<file path="src/rtl/serial_full_adder.sv">
// serial_full_adder: bit-serial adder, LSB first, one full-adder cell with a
// registered carry. {carryOut,sum} = opA + opB + carryIn after WIDTH shift cycles.
// Optional build macro SERIAL_ADD_OVF_EN adds a signed-overflow output.
module serial_full_adder #(
  parameter int WIDTH = 8
) (
  input  logic             clk,
  input  logic             reset,
  input  logic             start,
  input  logic [WIDTH-1:0] opA,
  input  logic [WIDTH-1:0] opB,
  input  logic             carryIn,
  output logic             busy,
  output logic             done,
  output logic [WIDTH-1:0] sum,
  output logic             carryOut,
  output logic             sumBit
`ifdef SERIAL_ADD_OVF_EN
  ,
  output logic             overflow
`endif
);

  localparam int CW = (WIDTH > 2) ? $clog2(WIDTH) : 1;

  typedef enum logic [1:0] {S_IDLE, S_SHIFT, S_DONE} state_t;

  state_t           r_state, w_next;
  logic [WIDTH-1:0] r_a, r_b, r_sum;
  logic             r_c, r_cout;
  logic [CW-1:0]    r_cnt;
  logic             w_s, w_cn, w_last;

  // single full-adder cell working on the operand LSBs
  assign w_s    = r_a[0] ^ r_b[0] ^ r_c;
  assign w_cn   = (r_a[0] & r_b[0]) | (r_c & (r_a[0] ^ r_b[0]));
  assign w_last = (r_cnt == CW'(WIDTH - 1));

  // state register
  always_ff @(posedge clk or posedge reset) begin
    if (reset) r_state <= S_IDLE;
    else       r_state <= w_next;
  end

  // next-state logic; start is only looked at in IDLE
  always_comb begin
    w_next = r_state;
    case (r_state)
      S_IDLE:  if (start) w_next = S_SHIFT;
      S_SHIFT: if (w_last) w_next = S_DONE;
      S_DONE:  w_next = S_IDLE;
      default: w_next = S_IDLE;
    endcase
  end

  // state-decoded outputs; sumBit is a debug tap, forced low outside SHIFT
  always_comb begin
    busy   = 1'b0;
    done   = 1'b0;
    sumBit = 1'b0;
    case (r_state)
      S_SHIFT: begin busy = 1'b1; sumBit = w_s; end
      S_DONE:  done = 1'b1;
      default: ;
    endcase
  end

  // datapath: capture on accept, shift one bit per SHIFT cycle.
  // The final carry is registered on the last shift edge so carryOut is
  // already valid in the DONE cycle (it equals the carry flop from then on).
  always_ff @(posedge clk or posedge reset) begin
    if (reset) begin
      r_a    <= '0;
      r_b    <= '0;
      r_sum  <= '0;
      r_c    <= 1'b0;
      r_cout <= 1'b0;
      r_cnt  <= '0;
    end else begin
      case (r_state)
        S_IDLE: if (start) begin
          r_a   <= opA;
          r_b   <= opB;
          r_c   <= carryIn;
          r_sum <= '0;
          r_cnt <= '0;
        end
        S_SHIFT: begin
          r_sum <= {w_s, r_sum[WIDTH-1:1]};
          r_a   <= r_a >> 1;
          r_b   <= r_b >> 1;
          r_c   <= w_cn;
          r_cnt <= r_cnt + CW'(1);
          if (w_last) r_cout <= w_cn;
        end
        default: ;
      endcase
    end
  end

  assign sum      = r_sum;
  assign carryOut = r_cout;

`ifdef SERIAL_ADD_OVF_EN
  logic r_ovf;

  // signed overflow: carry out of the MSB xor carry into the MSB (r_c on the last shift)
  always_ff @(posedge clk or posedge reset) begin
    if (reset)                            r_ovf <= 1'b0;
    else if (r_state == S_SHIFT && w_last) r_ovf <= w_cn ^ r_c;
  end

  assign overflow = r_ovf;
`endif

endmodule
</file>
<file path="config.mk">
export PLATFORM = ihp-sg13g2
export DESIGN_NAME = serial_full_adder
export DESIGN_NICKNAME = d
export VERILOG_FILES = /design/src/rtl/serial_full_adder.sv
export SDC_FILE = /design/constraint.sdc
export NUM_CORES = 1
export LEC_CHECK = 0
export BUFFER_PORTS_ARGS = -buffer_cell sg13g2_buf_2
export CORE_UTILIZATION = 40
export DETAILED_ROUTE_END_ITERATION = 8
export GPL_ROUTABILITY_DRIVEN = 0
export PLACE_DENSITY_LB_ADDON = 0.05
export SYNTH_ARGS = -nofsm -noshare
export SYNTH_HDL_FRONTEND = slang
export SYNTH_SLANG_ARGS = --single-unit
</file>
<file path="constraint.sdc">
create_clock -name clk -period 2 [get_ports clk]
set_clock_uncertainty 0.1 [all_clocks]
set_input_delay 0.2 -clock clk [delete_from_list [all_inputs] [get_ports clk]]
set_output_delay 0.2 -clock clk [all_outputs]
set_load 0.005 [all_outputs]
</file>
==> results of run 1 <==
report_power, final:
part / internal (uW) / switching (uW)
logic: 323 / 242
registers: 1160 / 103
clock network: 166 / 146
state kept, by name, summed over array words and instances (netlist names):
name	flops
r_state	2
r_b	8
carryOut	1
r_cnt	3
r_c	1
sum	8
r_a	8
cell families (layout without fill, tap and decap cells):
kind of cell              after synthesis  in the layout
buffers and inverters                  15             61
muxes                                  32             32
xor gates and xnor gates                2              2
AOI/OAI and AO/OA                      16             16
and+or+nand+nor                        29             29
DFF                                    31             31
area by class of cell:
class	count	area [sq um]	share of cell area, %
inverter	9	48.99	1.589
timing repair buffer	42	361.1	11.71
sequential	31	1519	49.26
clock buffer	9	130.6	4.238
clock inverter	1	5.443	0.1766
multi-input combinational	79	1018	33.02
per-stage QoR:
step / power [uW] / cell area, sq um / instances / util [%] / hold WS (ns)
global route: 2266 / 3083 / 171 / 47.59 / 0.05225
floorplan: 1668 / 2689 / 125 / - / 0.1658
detailed placement: 1842 / 2947 / 161 / 45.49 / 0.1842
finish: 2137 / 3083 / 171 / 47.59 / 0.06401
CTS: 2163 / 3083 / 171 / 47.59 / 0.05212
global placement: 1817 / 2947 / 161 / 45.49 / 0.1825
per-layer routing:
metal / track usage [%] / vias to the layer above / part of all wire, %
Metal5: 0 / - / 0
Metal4: 0 / 0 / 0.44
Metal3: 7.902 / 6 / 42
Metal2: 12.96 / 438 / 57
Metal1: - / 543 / -
Yosys cell counts, types with 2 or more instances:
| cell type | number |
|---|---|
| mux2_1 | 32 |
| a21oi_1 | 2 |
| nor2b_1 | 2 |
| nor2_1 | 5 |
| dfrbpq_1 | 31 |
| buf_8 | 3 |
| o21ai_1 | 13 |
| nand2b_2 | 2 |
| nand2_1 | 7 |
| inv_1 | 9 |
| buf_2 | 2 |
| nand3_1 | 8 |
worst register-to-register path, delay by kind of cell, from the launching register on:
kind	cells	stage delay, ns
buffers and inverters	1	0.25
DFF	1	0.25
muxes	2	0.34
and+or+nand+nor	1	0.13
path summary, 6_finish.rpt:
path | start | to | cells after the start
worst max-delay path | r_state[1]$_DFFE_PP0P_ | busy | 4
worst min-delay path | opB[7] | r_b[7]$_DFFE_PP0P_ | 3
worst max register to register | r_state[1]$_DFFE_PP0P_ | r_b[2]$_DFFE_PP0P_ | 4
worst min register to register | r_b[7]$_DFFE_PP0P_ | r_b[7]$_DFFE_PP0P_ | 2
max in group asynchronous | reset | sum[4]$_DFFE_PP0P_ | 4
min in group asynchronous | reset | carryOut$_DFFE_PP0P_ | 2
==> out/results.tsv, run 1 <==
metric	value	unit
status	complete, no violations	
wl	4.555	mm
drive_above_1_share	26.32	%
fp.dieW	117.0	microns
post_cts_resize_count	0	
rsz0062_at_grt	false	
ys_seq_elements	31	
path_cells	nand2b_2 > buf_1 > inv_1 > buf_2	
crit_slowest_cell	dfrbpq_1	
synth_mux_area_share	21.59	%
mostFrequentLayoutCell	mux2_1	
htreeDepth	3	
crit_path_end_kind	primary output	
crit_family	buffers and inverters	
antenna_found_initial	0	
yosysTopAreaCell	dfrbpq_1	
powerDensity	693.1	mW/mm^2
dr_wl_metal4	20	microns
grt_pass1_vias	1147	
layout_common_cells	32 x mux2_1, 31 x dfrbpq_1, 31 x buf_2, 13 x o21ai_1, 11 x buf_1	
synthSimpleGateAreaFrac	9.717	%
hold_path.class	input pin to register	
synth_top_area_share	56.48	%
cp-start-kind	register	
grt_use_total	5.054	%
cap_violations	0	
grt_max_degree	9	
wl_metal3	1.917	mm
slowest_delay	0.25	ns
cts.sinks	31	
ant_nets	0	
first_iter_violations	54	
nFillCells	399	
dieArea	0.01369	sq mm
ir_worst_vdd	2.564	mV
critical_path_class	register to primary output	
cts_max_path_buffers	2	
area_growth	14.64	%
cp.required	1.70	ns
r2r_slack	0.83	ns
die_height	117.0	microns
fin_tns_setup	0	ns
tap_cells	0	
core	0.006477	sq mm
syn-instance-count	125	
antenna_cells	0	
crit_arrival	1.05	ns
initial_core_util	41.51	%
timing.fmax	742.1	MHz
grt_overflow	0	
yosysWarningCount	1	
place_ws	0.7607	ns
firstDrtPassIters	4	
rows	21	
hold_viol_final	0	
crit_buf_inv	3	
insertion_delay	0.22	ns
fin_crit	1.347	ns
synth-xor-area-share	1.080	%
grt_pass1_wl	7.264	mm
yosysUniqueCellTypes	21	
synth_nets	145	
wl_per_cell	26.64	microns
synthTopCellsByArea	dfrbpq_1 56%, mux2_1 22%, o21ai_1 4.4%	
clockRootBuffer	buf_4	
netlist_area	0.002689	sq mm
io_buffers	31	
cp_max_fo	8	
setup_slack	0.6525	ns
cts-hold-fix-buffers	0	
period_share	67.37	%
synth_compound_area_share	5.464	%
cts_tree	done	
cts.clk_slew.worst_paths	0.04	ns
numCtsBuffers	9	
drc	0	
metal2_length	2.617	mm
synth_flop_cell	dfrbpq_1	
hpwlAfterDp	3.379	mm
setup_viol	0	
post_drt_via_cell_ratio	5.772	
via_count	987	
slew_headroom	89.94	%
nets	192	
drv_slew	0	
drv_fanout	0	
ios	32	
synth_comb_area_leader	multiplexers	
avgSynthCellArea	21.51	sq um
yosysSeqAreaShare	56.48	%
cts_setup_buffers	0	
worstMarginPinSlew	0.2523	ns
p_leak	0.2241	uW
(Power assumes the default switching activity.)
==> run 2, diff against run 1 <==
--- a/config.mk
+++ b/config.mk
@@ -5,6 +5,7 @@
 export SDC_FILE = /design/constraint.sdc
 export NUM_CORES = 1
 export LEC_CHECK = 0
+export ABC_AREA = 1
 export BUFFER_PORTS_ARGS = -buffer_cell sg13g2_buf_2
 export CORE_UTILIZATION = 40
 export DETAILED_ROUTE_END_ITERATION = 8
==> constraint.sdc (replaced) <==
create_clock -name clk -period 1.3 [get_ports clk]
set_clock_uncertainty 0.1 [all_clocks]
set_input_delay 0.13 -clock clk [delete_from_list [all_inputs] [get_ports clk]]
set_output_delay 0.13 -clock clk [all_outputs]
set_load 0.005 [all_outputs]
==> out/results.tsv, run 2 <==
metric	value	unit	change
status	complete, no violations		
cts_setup_buffers	0		unchanged
critical_path_class	register to primary output		
cp-start-kind	register		
area_growth	18.64	%	
grt_use_total	5.408	%	+0.35 points
cts_tree	done		
yosysTopAreaCell	dfrbpq_1		
syn-instance-count	162		+30%
fp.dieW	115.9	microns	-0.93%
synth_nets	182		+26%
ios	32		unchanged
clockRootBuffer	buf_4		
grt_max_degree	9		unchanged
slowest_delay	0.22	ns	-0.03 ns
place_ws	0.2170	ns	-0.5437 ns
wl_per_cell	22.49	microns	-16%
switchingPower	924.7	uW	+88%
period_share	89.09	%	
cap_violations	0		unchanged
cts.sinks	31		unchanged
crit_slowest_cell	dfrbpq_1		
insertion_delay	0.22	ns	about the same
path_cells	inv_1 > nor2_2 > buf_1 > buf_2		
synth_top_area_share	58.00	%	+1.5 points
mostFrequentLayoutCell	buf_2		
nets	234		+22%
drv_fanout	0		unchanged
post_drt_via_cell_ratio	5.554		-3.8%
cts.clk_slew.worst_paths	0.04	ns	about the same
via_count	1183		+20%
die_height	115.9	microns	-0.93%
cts_max_path_buffers	2		unchanged
sw_frac_of_total	26.52	%	+3.5 points
grt_pass1_vias	1316		+15%
htreeDepth	3		unchanged
synthSimpleGateAreaFrac	23.77	%	+14 points
worstMarginPinSlew	0.2520	ns	-0.0002356 ns
ant_nets	0		unchanged
setup_slack	0.1418	ns	-0.5107 ns
core	0.006401	sq mm	-1.2%
power_frac_clock	13.7	%	-0.9 points
rows	21		unchanged
avgSynthCellArea	16.16	sq um	-25%
final_core_util	48.53	%	+0.94 points
wl	4.791	mm	+5.2%
crit_family	buffers and inverters		
synth_comb_area_leader	simple AND/OR/NAND/NOR gates		
hold_path.class	input pin to register		
grt_overflow	0		unchanged
powerDensity	1122	mW/mm^2	+62%
crit_path_end_kind	primary output		
yosysWarningCount	1		unchanged
hold_viol_final	0		unchanged
tap_cells	0		unchanged
synth-xor-area-share	0	%	-1.1 points
hpwlAfterDp	3.719	mm	+10%
crit_buf_inv	3		unchanged
slew_headroom	89.95	%	about the same
first_iter_violations	61		+13%
p_leak	0.2183	uW	-2.6%
numCtsBuffers	9		unchanged
synth_commonest_cells	31 x dfrbpq_1, 27 x nand2_1, 25 x nor2_1, 21 x o21ai_1, 16 x inv_1		
post_dp_cell_area	0.002938	sq mm	-0.31%
synth_compound_area_share	11.09	%	+5.6 points
antenna_found_initial	0		unchanged
grt_pass1_wl	8.006	mm	+10%
io_buffers	31		unchanged
setup_viol	0		unchanged
timing.fmax	863.4	MHz	
drive_above_1_share	24.41	%	-1.9 points
antenna_cells	0		unchanged
yosysSeqAreaShare	58.00	%	+1.5 points
fin_hold_ws	0.03266	ns	-0.03134 ns
ys_seq_elements	31		unchanged
initial_core_util	40.90	%	-0.61 points
drv_slew	0		unchanged
crit_arrival	0.93	ns	-0.12 ns
synthTopCellsByArea	dfrbpq_1 58%, nand2_1 7.5%, o21ai_1 7.3%		
ir_worst_vdd	14.88	mV	+480%
yosysUniqueCellTypes	17		-19%
pwr-share-seq	58.9	%	about the same
post_cts_resize_count	0		unchanged
synth_flop_cell	dfrbpq_1		
drc	0		unchanged
rsz0062_at_grt	false		
firstDrtPassIters	4		unchanged
fin_tns_setup	0	ns	unchanged
fin_crit	1.158	ns	
synth_mux_area_share	0	%	-22 points
netlist_area	0.002618	sq mm	-2.6%
layout_common_cells	32 x buf_2, 31 x dfrbpq_1, 27 x nand2_1, 25 x nor2_1, 21 x o21ai_1		
yosysMostFrequentCell	dfrbpq_1		
combPwrFrac	27.3	%	+0.8 points
dieArea	0.01343	sq mm	-1.8%
p_int	2562	uW	+56%
cp_max_fo	8		unchanged
final_area	0.003106	sq mm	+0.76%
cp.required	1.07	ns	-0.63 ns
-- run 2: changes by cell type after synthesis, sizes merged, moves of 3 or more --
| cell | before | now |
|---|---|---|
| mux2 | 32 | 0 |
| nand2 | 8 | 30 |
| nor2 | 5 | 26 |
| nor3 | 0 | 16 |
| a21oi | 2 | 11 |
| inv | 9 | 18 |
| o21ai | 13 | 21 |
| nand3 | 8 | 2 |
| nor2b | 3 | 0 |
-- run 2: cell type report --
class	instances	area, sq um
multi-input combinational	107	912.6
timing repair buffer	47	433.6
clock inverter	1	5.443
fill	387	3295
sequential	31	1519
clock buffer	9	130.6
inverter	18	105.2
-- run 2: logic make-up (layout without fill, tap and decap cells) --
family,Yosys count,after routing
buffers and inverters,24,75
and+or+nand+nor,75,75
AOI/OAI and AO/OA,32,32
DFF,31,31
-- run 2: path summary, 6_finish.rpt --
path	startpoint	end	slack, ns	depth (start not counted)
worst max-delay path	r_state[0]$_DFFE_PP0P_	busy	0.14	4
worst min-delay path	opA[1]	r_a[1]$_DFFE_PP0P_	0.03	3
worst max register to register	r_state[1]$_DFFE_PP0P_	carryOut$_DFFE_PP0P_	0.20	6
worst min register to register	sum[0]$_DFFE_PP0P_	sum[0]$_DFFE_PP0P_	0.19	2
max in group asynchronous	reset	r_a[4]$_DFFE_PP0P_	0.67	3
min in group asynchronous	reset	r_a[2]$_DFFE_PP0P_	0.11	2
-- run 2: what timing repair did --
item / in CTS / in global routing
endpoints found under the setup margin: 0 / 0
hold endpoints to repair: 2 / 0
hold buffers: 2 / 0
-- run 2: worst min-delay path, cell delays in order --
cell,delay [ns]
buf_2,0.05
nor3_1,0.04
nor3_2,0.06
-- run 2: through the flow --
stage / std cells / power (uW)
6_report: 213 / 3487
5_1_grt: 213 / 3734
4_1_cts: 213 / 3526
3_5_place_dp: 201 / 3032
3_3_place_gp: 201 / 3025
2_1_floorplan: 162 / 2676
-- run 2: per-layer routing --
layer | track usage (%) | wire length [microns] | part of all wire [%] | vias to the layer above
Metal5 | 0 | 0 | 0 | -
Metal4 | 0 | 23 | 0.48 | 0
Metal3 | 8.851 | 2179 | 45 | 6
Metal2 | 13.35 | 2587 | 54 | 528
Metal1 | - | - | - | 649
-- run 2: power groups by stage --
stage	combinational, uW	sequential [uW]	clock (uW)
floorplan	647	2030	0
global placement	959	2070	0
detailed placement	959	2070	0
CTS	971	2060	497
global route	1100	2100	537
finish	953	2060	479
==> run 3, diff against run 2 <==
--- a/config.mk
+++ b/config.mk
@@ -10,7 +10,9 @@
 export CORE_UTILIZATION = 40
 export DETAILED_ROUTE_END_ITERATION = 8
 export GPL_ROUTABILITY_DRIVEN = 0
+export MAX_ROUTING_LAYER = Metal4
 export PLACE_DENSITY_LB_ADDON = 0.05
+export SLEW_MARGIN = 20
 export SYNTH_ARGS = -nofsm -noshare
 export SYNTH_HDL_FRONTEND = slang
 export SYNTH_SLANG_ARGS = --single-unit
==> constraint.sdc (replaced) <==
create_clock -name clk -period 1.2 [get_ports clk]
set_clock_uncertainty 0.1 [all_clocks]
set_input_delay 0.12 -clock clk [delete_from_list [all_inputs] [get_ports clk]]
set_output_delay 0.12 -clock clk [all_outputs]
set_load 0.005 [all_outputs]
==> out/results.tsv, run 3 (synthesis results as in run 2) <==
metric	value	unit	change
grt_overflow	0		unchanged
wl_per_cell	22.33	microns	-0.74%
drv_slew	0		unchanged
layout_common_cells	35 x buf_2, 29 x dfrbpq_1, 26 x nand2_1, 25 x nor2_1, 21 x o21ai_1		
fp.dieW	115.9	microns	unchanged
crit_slowest_cell	dfrbpq_1		
setup_slack	0.1425	ns	+0.0007040 ns
wl	4.867	mm	+1.6%
fin_tns_setup	0	ns	unchanged
clockRootBuffer	buf_4		
antenna_found_initial	0		unchanged
tap_cells	0		unchanged
cp-start-kind	register		
dieArea	0.01343	sq mm	unchanged
cts.sinks	31		unchanged
final_cells	218		+2.3%
period_share	88.12	%	
powerDensity	1212	mW/mm^2	+8.0%
metal2_length	2.740	mm	+5.9%
cts_max_path_buffers	2		unchanged
cp.required	0.98	ns	-0.09 ns
insertion_delay	0.22	ns	about the same
cap_violations	0		unchanged
place_ws	0.1964	ns	-0.02062 ns
slew_headroom	90.81	%	+0.86 points
r2r_slack	0.15	ns	-0.05 ns
io_buffers	31		unchanged
hold_path.class	input pin to register		
holdPathStages	3		unchanged
via_count	1174		-0.76%
dpl.cell_count	204		+1.5%
crit_path_frequent_cell	inv_1		
mostFrequentLayoutCell	buf_2		
firstDrtPassIters	4		unchanged
dr_wl_metal4	9	microns	-61%
grt_pass1_wl	8.200	mm	+2.4%
cts.clk_slew.worst_paths	0.04	ns	about the same
first_iter_violations	63		+3.3%
htreeDepth	3		unchanged
antenna_cells	0		unchanged
area_growth	21.14	%	
rows	21		unchanged
rr_startpoint	r_state[0]$_DFFE_PP0P_		
grt_use_total	7.728	%	+2.3 points
hold_path_startpoint	opA[3]		
initial_core_util	40.90	%	unchanged
nFillCells	405		+4.7%
numCtsBuffers	9		unchanged
crit_path_end_kind	primary output		
r2r-end	r_b[5]$_DFFE_PP0P_		
timing.fmax	945.7	MHz	
multi_input_area	916.3	sq um	+0.40%
regArea	0.001522	sq mm	+0.24%
drc	0		unchanged
status	complete, no violations		
hpwlAfterDp	3.714	mm	-0.12%
reg2regPathDepth	6		unchanged
die_height	115.9	microns	unchanged
critical_path_class	register to primary output		
rsz0062_at_grt	false		
setup_viol	0		unchanged
drv_fanout	0		unchanged
wl_metal3	2.117	mm	-2.8%
cts_tree	done		
hold_path_end	r_a[3]$_DFFE_PP0P_		
path_cells	inv_1 > nor2_2 > nand3_1 > inv_1 > buf_2		
cp_max_fo	4		-4
fin_crit	1.057	ns	
drive_above_1_share	27.06	%	+2.7 points
slowest_delay	0.22	ns	about the same
worstMarginPinSlew	0.2304	ns	-0.02166 ns
post_drt_via_cell_ratio	5.385		-3.0%
nets	239		+2.1%
grt_pass1_vias	1371		+4.2%
p_leak	0.2130	uW	-2.4%
grt_max_degree	9		unchanged
ant_nets	0		unchanged
hold_viol_final	0		unchanged
ios	32		unchanged
ir_worst_vdd	7.832	mV	-47%
crit_arrival	0.84	ns	-0.09 ns
core	0.006401	sq mm	unchanged
==> run 3: changes by cell type in the layout (fill, tap and decap cells not counted) <==
cell      delta
buf_8        +1
nand2_2      +1
dfrbpq_1     -2
dfrbpq_2     +2
buf_1        +1
nand2_1      -1
buf_2        +3
==> run 3: cell type report <==
type	count	share of cell area, %
clock buffer	9	4.119
timing repair buffer	52	15.50
sequential	31	48.00
multi-input combinational	107	28.89
inverter	18	3.318
clock inverter	1	0.1716
==> run 3: per-layer routing <==
metal | share of wire, % | track usage, %
Metal3 | 43 | 8.747
Metal5 | 0 | -
Metal2 | 56 | 14.05
Metal4 | 0.18 | 0.03512
==> run 3: through the flow <==
step,power (uW),util [%],cell area [sq um],hold WS (ns)
after CTS,3848,49.15,3146,0.01720
final,3845,49.55,3172,0.02253
after global routing,4112,49.55,3172,0.01083
after floorplan,2900,-,2618,0.1194
after global placement,3299,46.51,2977,0.1742
after detailed placement,3318,46.51,2977,0.1843
==> run 3: timing repair <==
item,CTS,global route
setup buffers,0,2
hold buffers,2,0
endpoints found under the setup margin,0,2
endpoints found under the hold margin,2,0
resized for setup,0,4
==> run 3: how the worst max path moves through the flow <==
stage / startpoint / end / slack [ns] / depth (start not counted)
global placement: r_state[0]$_DFFE_PP0P_ / r_b[6]$_DFFE_PP0P_ / 0.19 / 5
global route: r_b[0]$_DFFE_PP0P_ / sumBit / 0.03 / 7
finish: r_state[0]$_DFFE_PP0P_ / sumBit / 0.14 / 5
floorplan: reset / carryOut$_DFFE_PP0P_ / 0.24 / 1
CTS: r_state[0]$_DFFE_PP0P_ / busy / 0.04 / 4
detailed placement: r_state[0]$_DFFE_PP0P_ / r_cnt[2]$_DFFE_PP0P_ / 0.20 / 5
==> run 3: power breakdown <==
part	switching [uW]	total, uW	internal [uW]
Combinational	606	1090	489
Sequential	179	2230	2050
Clock	240	516	276
Total	1030	3840	2820
==> run 3: critical path: cells and delay by family (launching register included) <==
family / cells / cell delay [ns]
flops: 1 / 0.22
simple gates: 2 / 0.22
buf+inv: 3 / 0.18
